`config.mk`:
```
export PLATFORM = ihp-sg13g2
export DESIGN_NAME = pid_sequencer
export DESIGN_NICKNAME = d
export VERILOG_FILES = /design/src/rtl/pid_pkg.sv /design/src/rtl/pid_sample_timer.sv /design/src/rtl/pid_sequencer.sv
export SDC_FILE = /design/constraint.sdc
export NUM_CORES = 1
export LEC_CHECK = 0
export ABC_CLOCK_PERIOD_IN_PS = 2900
export BUFFER_PORTS_ARGS = -buffer_cell sg13g2_buf_2
export CORE_MARGIN = 30
export CORE_UTILIZATION = 35
export CTS_BUF_LIST = sg13g2_buf_4 sg13g2_buf_8
export DETAILED_ROUTE_END_ITERATION = 8
export GPL_TIMING_DRIVEN = 0
export PLACE_DENSITY = 0.64
export REMOVE_ABC_BUFFERS = 1
export SLEW_MARGIN = 40
export SYNTH_ARGS = -nofsm -noshare
export SYNTH_HDL_FRONTEND = slang
export SYNTH_HIERARCHICAL = 1
export SYNTH_SLANG_ARGS = --single-unit
export TNS_END_PERCENT = 30
```
`constraint.sdc`:
```
create_clock -name clock -period 2.9 [get_ports clock]
set_clock_uncertainty 0.15 [all_clocks]
set_input_delay 0 -clock clock [delete_from_list [all_inputs] [get_ports clock]]
set_output_delay 0 -clock clock [all_outputs]
set_load 0.02 [all_outputs]
```
`src/rtl/pid_pkg.sv`:
```
// rtl/pid_pkg.sv - shared states, register map and load-order helper for pid_sequencer
package pid_pkg;

  localparam int NUM_PID_REGS = 4;

  localparam logic [1:0] KP_ADDR  = 2'd0;
  localparam logic [1:0] KI_ADDR  = 2'd1;
  localparam logic [1:0] KD_ADDR  = 2'd2;
  localparam logic [1:0] CFG_ADDR = 2'd3;

  typedef enum logic [2:0] {
    IDLE,
    CLEAR,
    LOAD,
    RUN,
    WAIT
  } pid_state_e;

  // Order in which the PID registers are written during LOAD; CFG is last.
  function automatic logic [1:0] next_reg_addr(input logic [1:0] addr);
    case (addr)
      KP_ADDR: return KI_ADDR;
      KI_ADDR: return KD_ADDR;
      KD_ADDR: return CFG_ADDR;
      default: return KP_ADDR;
    endcase
  endfunction

endpackage

```
`src/rtl/pid_sample_timer.sv`:
```
// rtl/pid_sample_timer.sv - free-running modulo-SAMPLE_DIV counter with sync clear and tick
module pid_sample_timer #(
  parameter int SAMPLE_DIV = 100
) (
  input  logic clock,
  input  logic reset,
  input  logic clear,
  output logic tick
);

  localparam int CNT_W = $clog2(SAMPLE_DIV);
  localparam logic [CNT_W-1:0] CNT_LAST = CNT_W'(SAMPLE_DIV - 1);

  logic [CNT_W-1:0] count_q;
  logic [CNT_W-1:0] count_d;

  // Next count: held at zero while cleared, otherwise wraps at SAMPLE_DIV-1.
  always_comb begin
    count_d = count_q + CNT_W'(1);
    if (clear || (count_q == CNT_LAST)) begin
      count_d = '0;
    end
  end

  // Count register.
  always_ff @(posedge clock) begin
    if (reset) begin
      count_q <= '0;
    end else begin
      count_q <= count_d;
    end
  end

  assign tick = (count_q == CNT_LAST);

endmodule

```
`src/rtl/pid_sequencer.sv`:
```
// rtl/pid_sequencer.sv - PID register loader and periodic sampler; optional output clamp under PID_SEQ_SAT_EN
module pid_sequencer
  import pid_pkg::*;
#(
  parameter int D_WIDTH     = 16,
  parameter int SAMPLE_DIV  = 100,
  parameter int PID_LATENCY = 2
`ifdef PID_SEQ_SAT_EN
  ,
  parameter int OUT_MIN     = -1000,
  parameter int OUT_MAX     = 1000
`endif
) (
  input  logic               clock,
  input  logic               reset,
  input  logic               host_we,
  input  logic [1:0]         host_addr,
  input  logic [D_WIDTH-1:0] host_data,
  input  logic               host_commit,
  input  logic [D_WIDTH-1:0] target_in,
  input  logic [D_WIDTH-1:0] meas_in,
  output logic               busy,
  output logic               pid_reset,
  output logic               pid_write_enable,
  output logic [15:0]        pid_reg_addr,
  output logic [D_WIDTH-1:0] pid_reg_data,
  output logic [D_WIDTH-1:0] pid_target,
  output logic [D_WIDTH-1:0] pid_measurement,
  input  logic [D_WIDTH-1:0] pid_out,
  output logic [D_WIDTH-1:0] ctrl_out,
  output logic               ctrl_valid
`ifdef PID_SEQ_SAT_EN
  ,
  output logic               sat_flag
`endif
);

  localparam int WAIT_W = $clog2(PID_LATENCY + 1);
  localparam logic [WAIT_W-1:0] WAIT_LAST = WAIT_W'(PID_LATENCY - 1);

  pid_state_e         state_q, state_d;
  logic [1:0]         load_idx_q, load_idx_d;
  logic [WAIT_W-1:0]  wait_cnt_q, wait_cnt_d;
  logic               pending_q, pending_d;
  logic [D_WIDTH-1:0] shadow_q [NUM_PID_REGS];
  logic [D_WIDTH-1:0] shadow_d [NUM_PID_REGS];
  logic [D_WIDTH-1:0] pid_target_q, pid_target_d;
  logic [D_WIDTH-1:0] pid_meas_q, pid_meas_d;
  logic [D_WIDTH-1:0] ctrl_out_q, ctrl_out_d;
  logic               ctrl_valid_q, ctrl_valid_d;

  logic               timer_clear;
  logic               sample_tick;
  logic               capture;
  logic [D_WIDTH-1:0] cap_value;

  pid_sample_timer #(
    .SAMPLE_DIV(SAMPLE_DIV)
  ) u_sample_timer (
    .clock(clock),
    .reset(reset),
    .clear(timer_clear),
    .tick (sample_tick)
  );

  // Capture happens on the last WAIT cycle, PID_LATENCY cycles after launch.
  assign capture = (state_q == WAIT) && (wait_cnt_q == WAIT_LAST);

`ifdef PID_SEQ_SAT_EN
  localparam logic signed [D_WIDTH-1:0] OUT_MIN_W = D_WIDTH'(OUT_MIN);
  localparam logic signed [D_WIDTH-1:0] OUT_MAX_W = D_WIDTH'(OUT_MAX);

  logic cap_sat;
  logic sat_q, sat_d;

  // Signed clamp of the PID result into [OUT_MIN, OUT_MAX].
  always_comb begin
    cap_value = pid_out;
    cap_sat   = 1'b0;
    if ($signed(pid_out) > OUT_MAX_W) begin
      cap_value = OUT_MAX_W;
      cap_sat   = 1'b1;
    end else if ($signed(pid_out) < OUT_MIN_W) begin
      cap_value = OUT_MIN_W;
      cap_sat   = 1'b1;
    end
  end

  // Saturation flag follows the most recent capture.
  always_comb begin
    sat_d = sat_q;
    if (capture) begin
      sat_d = cap_sat;
    end
  end

  // Saturation flag register.
  always_ff @(posedge clock) begin
    if (reset) begin
      sat_q <= 1'b0;
    end else begin
      sat_q <= sat_d;
    end
  end

  assign sat_flag = sat_q;
`else
  assign cap_value = pid_out;
`endif

  // Host writes land in the shadows in any state; the PID only sees them on LOAD.
  always_comb begin
    shadow_d = shadow_q;
    if (host_we) begin
      shadow_d[host_addr] = host_data;
    end
  end

  // Sequencer next-state: clear, load four registers, then launch/capture samples.
  always_comb begin
    state_d      = state_q;
    load_idx_d   = load_idx_q;
    wait_cnt_d   = wait_cnt_q;
    pending_d    = pending_q;
    pid_target_d = pid_target_q;
    pid_meas_d   = pid_meas_q;
    ctrl_out_d   = ctrl_out_q;
    ctrl_valid_d = 1'b0;
    timer_clear  = 1'b1;
    case (state_q)
      IDLE: begin
        if (host_commit) begin
          state_d = CLEAR;
        end
      end
      CLEAR: begin
        load_idx_d = KP_ADDR;
        state_d    = LOAD;
      end
      LOAD: begin
        if (load_idx_q == CFG_ADDR) begin
          state_d = RUN;
        end else begin
          load_idx_d = next_reg_addr(load_idx_q);
        end
      end
      RUN: begin
        timer_clear = 1'b0;
        if (host_commit) begin
          state_d = CLEAR;
        end else if (sample_tick) begin
          pid_target_d = target_in;
          pid_meas_d   = meas_in;
          wait_cnt_d   = '0;
          state_d      = WAIT;
        end
      end
      WAIT: begin
        timer_clear = 1'b0;
        if (capture) begin
          ctrl_out_d   = cap_value;
          ctrl_valid_d = 1'b1;
          pending_d    = 1'b0;
          state_d      = (pending_q || host_commit) ? CLEAR : RUN;
        end else begin
          wait_cnt_d = wait_cnt_q + WAIT_W'(1);
          if (host_commit) begin
            pending_d = 1'b1;
          end
        end
      end
      default: state_d = IDLE;
    endcase
  end

  // State and datapath registers; reset aborts any sequence in progress.
  always_ff @(posedge clock) begin
    if (reset) begin
      state_q      <= IDLE;
      load_idx_q   <= '0;
      wait_cnt_q   <= '0;
      pending_q    <= 1'b0;
      pid_target_q <= '0;
      pid_meas_q   <= '0;
      ctrl_out_q   <= '0;
      ctrl_valid_q <= 1'b0;
      for (int i = 0; i < NUM_PID_REGS; i++) begin
        shadow_q[i] <= '0;
      end
    end else begin
      state_q      <= state_d;
      load_idx_q   <= load_idx_d;
      wait_cnt_q   <= wait_cnt_d;
      pending_q    <= pending_d;
      pid_target_q <= pid_target_d;
      pid_meas_q   <= pid_meas_d;
      ctrl_out_q   <= ctrl_out_d;
      ctrl_valid_q <= ctrl_valid_d;
      shadow_q     <= shadow_d;
    end
  end

  assign busy             = (state_q == CLEAR) || (state_q == LOAD);
  assign pid_reset        = (state_q != CLEAR);
  assign pid_write_enable = (state_q != LOAD);
  assign pid_reg_addr     = (state_q == LOAD) ? {14'd0, load_idx_q} : 16'd0;
  assign pid_reg_data     = (state_q == LOAD) ? shadow_q[load_idx_q] : '0;
  assign pid_target       = pid_target_q;
  assign pid_measurement  = pid_meas_q;
  assign ctrl_out         = ctrl_out_q;
  assign ctrl_valid       = ctrl_valid_q;

endmodule

```
==> results of run 1 <==
-- through the flow --
step           total power [uW]  cell area, um2
6_report                   4820           15700
5_1_grt                    5000           15700
2_1_floorplan              2800           11600
3_5_place_dp               2970           13400
3_3_place_gp               2940           12900
4_1_cts                    4860           15700
-- cells in the mapped netlist --
cell and count:
a21o_1 1, a21oi_1 109, a221oi_1 2, and2_1 19
and2_2 1, and3_1 2, buf_1 50, buf_2 9
buf_4 2, buf_8 3, dfrbpq_1 128, inv_1 22
mux2_1 2, mux4_1 16, nand2_1 210, nand2_2 9
nand2b_1 4, nand3_1 4, nand3b_1 5, nand4_1 2
nor2_1 13, nor2_2 1, nor2b_1 8, nor3_1 3
nor4_2 2, o21ai_1 20, or2_1 5, or3_1 1
or4_1 1, tiehi 2, tielo 1, xnor2_1 1
xor2_1 2
-- sequential cells by signal (all words and copies together), names as in the netlist --
| name | cells |
|---|---|
| ctrl_valid | 1 |
| pid_target | 16 |
| wait_cnt_q | 2 |
| load_idx_q | 2 |
| state_q | 3 |
| ctrl_out | 16 |
| shadow_q | 64 |
| pending_q | 1 |
| pid_measurement | 16 |
| u_sample_timer/count_q | 7 |
-- layer usage --
layer   wire length [um]  share of wire  vias to the layer above  track usage
Metal5                 0              0                        -            0
Metal4               845          0.030                        0      0.00310
Metal3             11400           0.41                       76       0.0974
Metal2             15600           0.56                     2426        0.170
Metal1                 -              -                     2926            -
-- critical path: stages, from the launching register on --
cell and delay [ps]:
dfrbpq_1 220, nor2b_1 150, nand3_1 130, nor2_1 100, inv_1 60, nor3_1 100, buf_1 220, buf_1 210
buf_1 210, nand2_1 120, a21oi_1 100
-- power groups by stage --
stage                     clock network, uW  registers [uW]  logic [uW]
after floorplan                           0            2520         281
after global placement                    0            2540         404
after detailed placement                  0            2490         478
after CTS                              1850            2470         539
after global routing                   1940            2480         581
final                                  1810            2470         535
-- logic make-up after synthesis --
kind of cell,count (synthesis)
buf+inv,86
compound gates,132
other cells,3
mux,18
flops,128
xor+xnor,3
simple gates,290
-- timing repair --
action | CTS | global route
setup buffers | 0 | 0
hold buffers | 71 | 0
hold endpoints to repair | 115 | 0
-- how the worst min path moves through the flow --
stage                     cells past startpoint  startpoint             to  slack, ps
after CTS                                     4       reset   shadow_q[17]         20
after global placement                        3  pid_out[7]    ctrl_out[7]          7
after detailed placement                      3  pid_out[7]    ctrl_out[7]          9
final                                         4       reset   shadow_q[17]         30
after global routing                          4       reset   shadow_q[17]         40
after floorplan                               1       reset  load_idx_q[0]       -100
-- final cells by class --
cell class	count	area [um2]	share of cell area
flip-flops and latches	128	6270	0.400
multi-input cells	443	4210	0.269
repair buffers	273	2880	0.184
clock buffers	49	1160	0.0738
tie cells	142	1030	0.0658
inverters	22	120	0.00764
-- layout by cell type (no fill, tap or decap) --
cell type      Yosys  final
nor4_2             2      2
nor3_1             3      3
and2_1            19     19
mux2_1             2      2
xnor2_1            1      1
tielo              1     14
a21o_1             1      1
and2_2             1      1
nand2_1          210    210
buf_1             50     63
or3_1              1      1
inv_1             22     22
buf_8              3     49
nor2b_1            8      8
nand4_1            2      2
dlygate4sd3_1      0     71
nand2b_1           4      4
a21oi_1          109    109
xor2_1             2      2
or4_1              1      1
a221oi_1           2      2
and3_1             2      2
nand2_2            9      9
or2_1              5      5
nor2_2             1      1
nand3_1            4      4
dfrbpq_1         128    128
nand3b_1           5      5
nor2_1            13     13
buf_2              9    139
mux4_1            16     16
tiehi              2    128
o21ai_1           20     20
==> metrics.yaml, run 1 <==
clocking:
  numCtsBuffers: 49
  path_clk_slew_ps: 20
  clock_latency_ps: 300
  cts_buffer_depth: 3
  root_buffer: "buf_8"
  clkSinkCount: 128
  cts_resized: 0
  h-tree-depth: 5
  cts_tree: "done"
route:
  totalWireLength_mm: 27.9
  postRouteAntennaNets: 0
  vias: 5428
  vias_per_cell: 5.14
  drc: 0
  drt-pass1-iter-count: 4
  drtIter0Drc: 268
  wire_per_inst_um: 26.4
power:
  p_switching_uw: 848
  p_seq_frac: 0.513
  intPower_uw: 3970
  p_leak_uw: 1.09
  p_comb_frac: 0.111
  pwr-share-clk: 0.376
  p_sw_frac: 0.176
  peakVddDrop_uv: 5260
  p_per_area_mw_per_mm2: 308
critical_path:
  worstSetupPathType: "flop to flop"
  worst_ep_arrival_time_ps: 1910
  r2r_slack_ps: 1000
  crit_required_ps: 2910
  start_kind: "flop"
  worstSetupEndpoint: "pid_target[12]"
  reg2reg_from: "u_sample_timer/count_q[5]"
  crit_fanout: 8
  cp-end-kind: "flop"
  crit_start: "u_sample_timer/count_q[5]"
  rr_endpoint: "pid_target[12]"
  r2r_cells: 10
synthesis:
  yosys.area.top_type_share: 0.561
  synth_seq_cells: 128
  netlist_instances: 660
  avgSynthCellArea_um2: 16.9
  synthDistinctLibCells: 33
  synth.area.mux_share: 0.0578
  synth_simple_gate_area_frac: 0.207
  ys_top_cells_by_area: "dfrbpq_1 (56%), nand2_1 (14%), a21oi_1 (8.9%)"
  synth_top_area_cell: "dfrbpq_1"
  ys_seq_area_frac: 0.561
  yosysWarnings: 4
  synth_comb_area_leader: "simple AND/OR/NAND/NOR gates"
  synth_compound_area_frac: 0.109
  syn-cell-area_mm2: 0.0112
  synth_xor_area_frac: 0.00390
layout:
  nFillCells: 1829
  nNetsFinal: 1129
  fin_util: 0.495
  fin_cells: 1057
  area_growth_pct: 40.3
  layout-drive-gt1-share: 0.190
  antenna_cells: 0
sta:
  worst_slack_ps: 999
  slew_headroom: 0.823
  hold_ws_ps: 30.4
  grt_setup_unrepaired: "no"
  drv_slew: 0
  finalCriticalPeriod_ps: 1900
  post-route-period-util: 0.655
  finalSetupViolations: 0
  drv_fanout: 1
  tns_ps: 0
  max_freq_mhz: 526
  worstMarginPinSlew_ps: 445
  hold_violations: 0
die:
  die_h_um: 239
  fp.coreArea_mm2: 0.0316
  io_pins: 154
  num_tap_cells: 0
  die_area_mm2: 0.0569
  die_x_um: 239
  initial_core_util: 0.353
  std_cell_rows: 47
hold_path:
  hp-class: "input pin to flop"
place:
  place_hpwl_mm: 21.0
  gp_congestion: 0.527
  dp_cells: 937
  place_ws_ps: 773
  port_buffers: 139
global_routing:
  grt_pass1_vias: 5677
  grt_pass1_wl_mm: 42.1
  antenna_found_initial: 0
  grt_overflow: 0
  grt_start_max_net_pins: 17
  grt.total_usage: 0.0657
outcome:
  violations: "fanout limit"
  run_status: "finished with violations"
run:
  max_cap_violations: 0
Note: power is estimated with default switching activity, not from simulation.
==> inputs of run 2 (changes only) <==
--- a/config.mk
+++ b/config.mk
@@ -5,7 +5,7 @@
 export SDC_FILE = /design/constraint.sdc
 export NUM_CORES = 1
 export LEC_CHECK = 0
-export ABC_CLOCK_PERIOD_IN_PS = 2900
+export ABC_CLOCK_PERIOD_IN_PS = 1750
 export BUFFER_PORTS_ARGS = -buffer_cell sg13g2_buf_2
 export CORE_MARGIN = 30
 export CORE_UTILIZATION = 35
==> constraint.sdc (replaced) <==
create_clock -name clock -period 1.75 [get_ports clock]
set_clock_uncertainty 0.15 [all_clocks]
set_input_delay 0 -clock clock [delete_from_list [all_inputs] [get_ports clock]]
set_output_delay 0 -clock clock [all_outputs]
set_load 0.02 [all_outputs]
==> run 2 against run 1 <==
Compared with the run above:
- the flow still finishes with violations (fanout limit)
- critical path type unchanged
- via count barely moved
- setup slack got worse by 890 ps
- combinational power rose by 66%
- largest power group unchanged
- critical endpoint unchanged
==> metrics.yaml, run 2 (synthesis results as in run 1) <==
layout:
  nNetsFinal: 1131
  fin_util: 0.497
  layout-drive-gt1-share: 0.196
  final_common_cell: "nand2_1"
  largest_register_ffs: 64
  antenna_cells: 0
  final_cell_mix: "nand2_1 (210), buf_2 (141), dfrbpq_1 (128), tiehi (128), a21oi_1 (109)"
  regMostFlops: "shadow_q"
  area_growth_pct: 40.7
sta:
  drv_fanout: 1
  grt_setup_unrepaired: "no"
  worstMarginPinSlew_ps: 295
  drv_slew: 0
  post-route-period-util: 0.936
  worst_slack_ps: 112
  finalCriticalPeriod_ps: 1640
  max_freq_mhz: 610
  slew_headroom: 0.882
  hold_violations: 0
  finalSetupViolations: 0
  hold_ws_ps: 27.9
die:
  initial_core_util: 0.353
  die_x_um: 239
  die_h_um: 239
  die_area_mm2: 0.0569
  num_tap_cells: 0
  std_cell_rows: 47
  io_pins: 154
  fp.coreArea_mm2: 0.0316
clocking:
  h-tree-depth: 5
  root_buffer: "buf_8"
  numCtsBuffers: 49
  cts_buffer_depth: 3
  clock_latency_ps: 300
  clkSinkCount: 128
  cts_tree: "done"
  path_clk_slew_ps: 20
global_routing:
  grt_pass1_vias: 5678
  antenna_found_initial: 0
  grt.total_usage: 0.0656
  grt_overflow: 0
  grt_pass1_wl_mm: 42.0
  grt_start_max_net_pins: 17
critical_path:
  worstSetupPathType: "flop to flop"
  path_cells: "nor2b_2, nand3_1, nor2_1, inv_1, nor3_1, buf_4, buf_4, buf_4, nand2_1, a21oi_1"
  cp-end-kind: "flop"
  max_stage_delay_ps: 220
  start_kind: "flop"
  crit_fanout: 8
  path_delay_family: "simple AND/OR/NAND/NOR gates"
  slowest_stage: "dfrbpq_1"
  cp_num_buf_inv: 4
  worst_ep_arrival_time_ps: 1650
  crit_required_ps: 1760
  crit_top_cell: "buf_4"
route:
  vias: 5432
  metal2_length_mm: 15.7
  drc: 0
  drt-pass1-iter-count: 4
  drtIter0Drc: 270
  totalWireLength_mm: 27.9
  wl_metal3_mm: 11.5
  postRouteAntennaNets: 0
  dr.max_layer_used: "Metal4"
  wire_per_inst_um: 26.4
  vias_per_cell: 5.13
  metal4_length_um: 769
outcome:
  run_status: "finished with violations"
  violations: "fanout limit"
power:
  p_per_area_mw_per_mm2: 509
  p_leak_uw: 1.09
  peakVddDrop_uv: 8670
  finalPower_uw: 7990
hold_path:
  hp-class: "input pin to flop"
place:
  gp_congestion: 0.527
  place_hpwl_mm: 21.0
  place_ws_ps: -377
  port_buffers: 139
run:
  max_cap_violations: 0
run 2: path summary, 6_finish.rpt:
path,end,depth (start not counted),slack [ps],start
min reg2reg,wait_cnt_q[1],1,140,wait_cnt_q[1]
max reg2reg,pid_target[12],10,110,u_sample_timer/count_q[5]
min,shadow_q[17],4,30,reset
max,pid_target[12],10,110,u_sample_timer/count_q[5]
run 2: power by group:
group          internal (uW)  switching (uW)
Sequential              4070            29.8
Combinational            475             415
Clock                   2040             963
Total                   6590            1410
run 2: through the flow:
step	setup TNS (ps)	area [um2]	cells
global route	0	15700	1059
global placement	-51510	12900	874
floorplan	-11680	11600	735
finish	0	15700	1059
detailed placement	-4530	13400	937
CTS	0	15700	1057
run 2: cell type report:
| cell class | instances | area (um2) |
|---|---|---|
| Multi-Input combinational cell | 443 | 4210 |
| Inverter | 22 | 120 |
| Sequential cell | 128 | 6270 |
| Tie cell | 142 | 1030 |
| Clock buffer | 49 | 1160 |
| Fill cell | 1827 | 15900 |
| Timing Repair Buffer | 275 | 2920 |
run 2: worst register-to-register path, stage delays in order, from the launching register on:
cell,delay [ps]
dfrbpq_1,220
nor2b_2,140
nand3_1,120
nor2_1,100
inv_1,60
nor3_1,130
buf_4,160
buf_4,130
buf_4,120
nand2_1,90
a21oi_1,100
run 2: per-layer routing:
| layer | track usage | up-vias |
|---|---|---|
| Metal5 | 0 | - |
| Metal3 | 0.0975 | 77 |
| Metal4 | 0.00310 | 0 |
| Metal1 | - | 2929 |
| Metal2 | 0.170 | 2426 |
run 2: repair_timing:
item	CTS	global route
pin swaps	1	2
gates resized for setup	6	5
setup endpoints to repair	24	16
setup buffers	0	2
hold buffers	71	0
hold endpoints to repair	115	0
==> inputs of run 3 (changes only) <==
--- a/config.mk
+++ b/config.mk
@@ -5,8 +5,9 @@
 export SDC_FILE = /design/constraint.sdc
 export NUM_CORES = 1
 export LEC_CHECK = 0
-export ABC_CLOCK_PERIOD_IN_PS = 1750
+export ABC_CLOCK_PERIOD_IN_PS = 1600
 export BUFFER_PORTS_ARGS = -buffer_cell sg13g2_buf_2
+export CAP_MARGIN = 30
 export CORE_MARGIN = 30
 export CORE_UTILIZATION = 35
 export CTS_BUF_LIST = sg13g2_buf_4 sg13g2_buf_8
==> constraint.sdc (replaced) <==
create_clock -name clock -period 1.6 [get_ports clock]
set_clock_uncertainty 0.15 [all_clocks]
set_input_delay 0 -clock clock [delete_from_list [all_inputs] [get_ports clock]]
set_output_delay 0 -clock clock [all_outputs]
set_load 0.02 [all_outputs]
==> run 3 against run 2 <==
Compared with the run above:
- the flow still finishes with violations (fanout limit)
- flip-flop and latch count unchanged
- maximum frequency up 8.5%
- largest cell class unchanged
- cell area up 0.42%
==> metrics.yaml, run 3 (synthesis results as in run 1) <==
outcome:
  run_status: "finished with violations"
  violations: "fanout limit"
sta:
  max_freq_mhz: 662
  finalSetupViolations: 0
  hold_violations: 0
  drv_fanout: 1
  drv_slew: 0
  worstMarginPinSlew_ps: 261
  finalCriticalPeriod_ps: 1510
  post-route-period-util: 0.944
  slew_headroom: 0.896
  grt_setup_unrepaired: "no"
global_routing:
  grt_start_max_net_pins: 17
  grt_overflow: 0
  antenna_found_initial: 0
  grt.total_usage: 0.0656
  grt_pass1_wl_mm: 42.1
  grt_pass1_vias: 5701
die:
  initial_core_util: 0.353
  die_x_um: 239
  die_h_um: 239
  io_pins: 154
  num_tap_cells: 0
  fp.coreArea_mm2: 0.0316
  die_area_mm2: 0.0569
  std_cell_rows: 47
clocking:
  path_clk_slew_ps: 20
  h-tree-depth: 5
  numCtsBuffers: 49
  clkSinkCount: 128
  cts_buffer_depth: 3
  root_buffer: "buf_8"
  clock_latency_ps: 300
  cts_tree: "done"
route:
  totalWireLength_mm: 27.9
  drtIter0Drc: 296
  wire_per_inst_um: 26.3
  postRouteAntennaNets: 0
  vias: 5446
  drt-pass1-iter-count: 4
  vias_per_cell: 5.13
  drc: 0
critical_path:
  rr_endpoint: "pid_target[12]"
  reg2reg_from: "u_sample_timer/count_q[5]"
  r2r_slack_ps: 90
  crit_fanout: 8
  crit_top_cell: "buf_4"
  r2r_cells: 10
  path_cells: "nor2b_2, nand3_1, nor2_2, inv_1, nor3_2, buf_4, buf_4, buf_4, nand2_1, a21oi_1"
  max_stage_delay_ps: 210
  cp-end-kind: "flop"
  crit_required_ps: 1610
  start_kind: "flop"
  crit_start: "u_sample_timer/count_q[5]"
  worst_ep_arrival_time_ps: 1520
  slowest_stage: "dfrbpq_2"
  worstSetupPathType: "flop to flop"
power:
  p_leak_uw: 1.09
  peakVddDrop_uv: 9450
  p_per_area_mw_per_mm2: 555
place:
  gp_congestion: 0.527
  port_buffers: 139
  place_area_mm2: 0.0134
  place_hpwl_mm: 21.0
layout:
  area_growth_pct: 41.3
  regMostFlops: "shadow_q"
  final_cell_mix: "nand2_1 (210), buf_2 (148), tiehi (128), dfrbpq_1 (125), a21oi_1 (109)"
  nNetsFinal: 1133
  antenna_cells: 0
  stdcell_area_mm2: 0.0158
  fin_util: 0.499
  largest_register_ffs: 64
  final_common_cell: "nand2_1"
  layout-drive-gt1-share: 0.210
run:
  max_cap_violations: 0
hold_path:
  hp-start: "reset"
  hold_path_depth: 4
  min_to: "shadow_q[17]"
  hp-class: "input pin to flop"
-- run 3: cell types whose count changed in the layout (fill, tap and decap cells not counted) --
cell,delta
buf_4,+3
buf_2,+7
nor2_1,-1
dfrbpq_1,-3
nor2_2,+1
nor3_2,+1
buf_1,-8
nor3_1,-1
dfrbpq_2,+3
-- run 3: critical path, delay by kind of cell (launching register included) --
family / cells / cell delay (ps)
AOI/OAI and AO/OA: 1 / 100
DFF: 1 / 210
buffers and inverters: 4 / 410
and+or+nand+nor: 5 / 520
-- run 3: how the worst max path moves through the flow --
stage	cells after the start	slack [ps]	end
floorplan	7	-500	wait_cnt_q[1]
detailed placement	10	-530	ctrl_out[0]
CTS	10	7	pid_measurement[5]
finish	10	90	pid_target[12]
global placement	7	-1410	pid_measurement[13]
global route	7	2	pid_reg_data[15]
-- run 3: power by group --
group / internal, uW / total (uW) / switching (uW)
clock: 2230 / 3290 / 1050
combinational: 535 / 989 / 454
sequential: 4450 / 4480 / 33.0
-- run 3: layout make-up --
| type | count | area (um2) |
|---|---|---|
| Sequential cell | 128 | 6280 |
| Multi-Input combinational cell | 443 | 4230 |
| Tie cell | 142 | 1030 |
| Timing Repair Buffer | 277 | 2970 |
| Clock buffer | 49 | 1160 |
| Inverter | 22 | 120 |
| Fill cell | 1825 | 15900 |
-- run 3: routing by layer --
metal | global-route usage | up-vias | wire length, um
Metal3 | 0.0974 | 85 | 11500
Metal5 | 0 | - | 0
Metal2 | 0.170 | 2430 | 15400
Metal1 | - | 2931 | -
Metal4 | 0.00295 | 0 | 1040
-- run 3: stage by stage --
stage	TNS [ps]	worst slack [ps]	total power (uW)	cells	hold slack (ps)
after global routing	0	2.41	9080	1061	43.4
after floorplan	-16780	-495	5070	735	-97.3
after detailed placement	-8950	-527	5380	937	9.03
after global placement	-61030	-1410	5330	874	6.99
after CTS	0	7.13	8820	1060	17.0
final	0	90.0	8760	1061	26.7
-- run 3: what timing repair did --
item	4_1_cts	5_1_grt
hold buffers	71	0
pin swaps	2	1
resized for setup	12	17
endpoints found under the hold margin	115	0
setup buffers	3	1
setup endpoints to repair	50	50
gates cloned	0	0
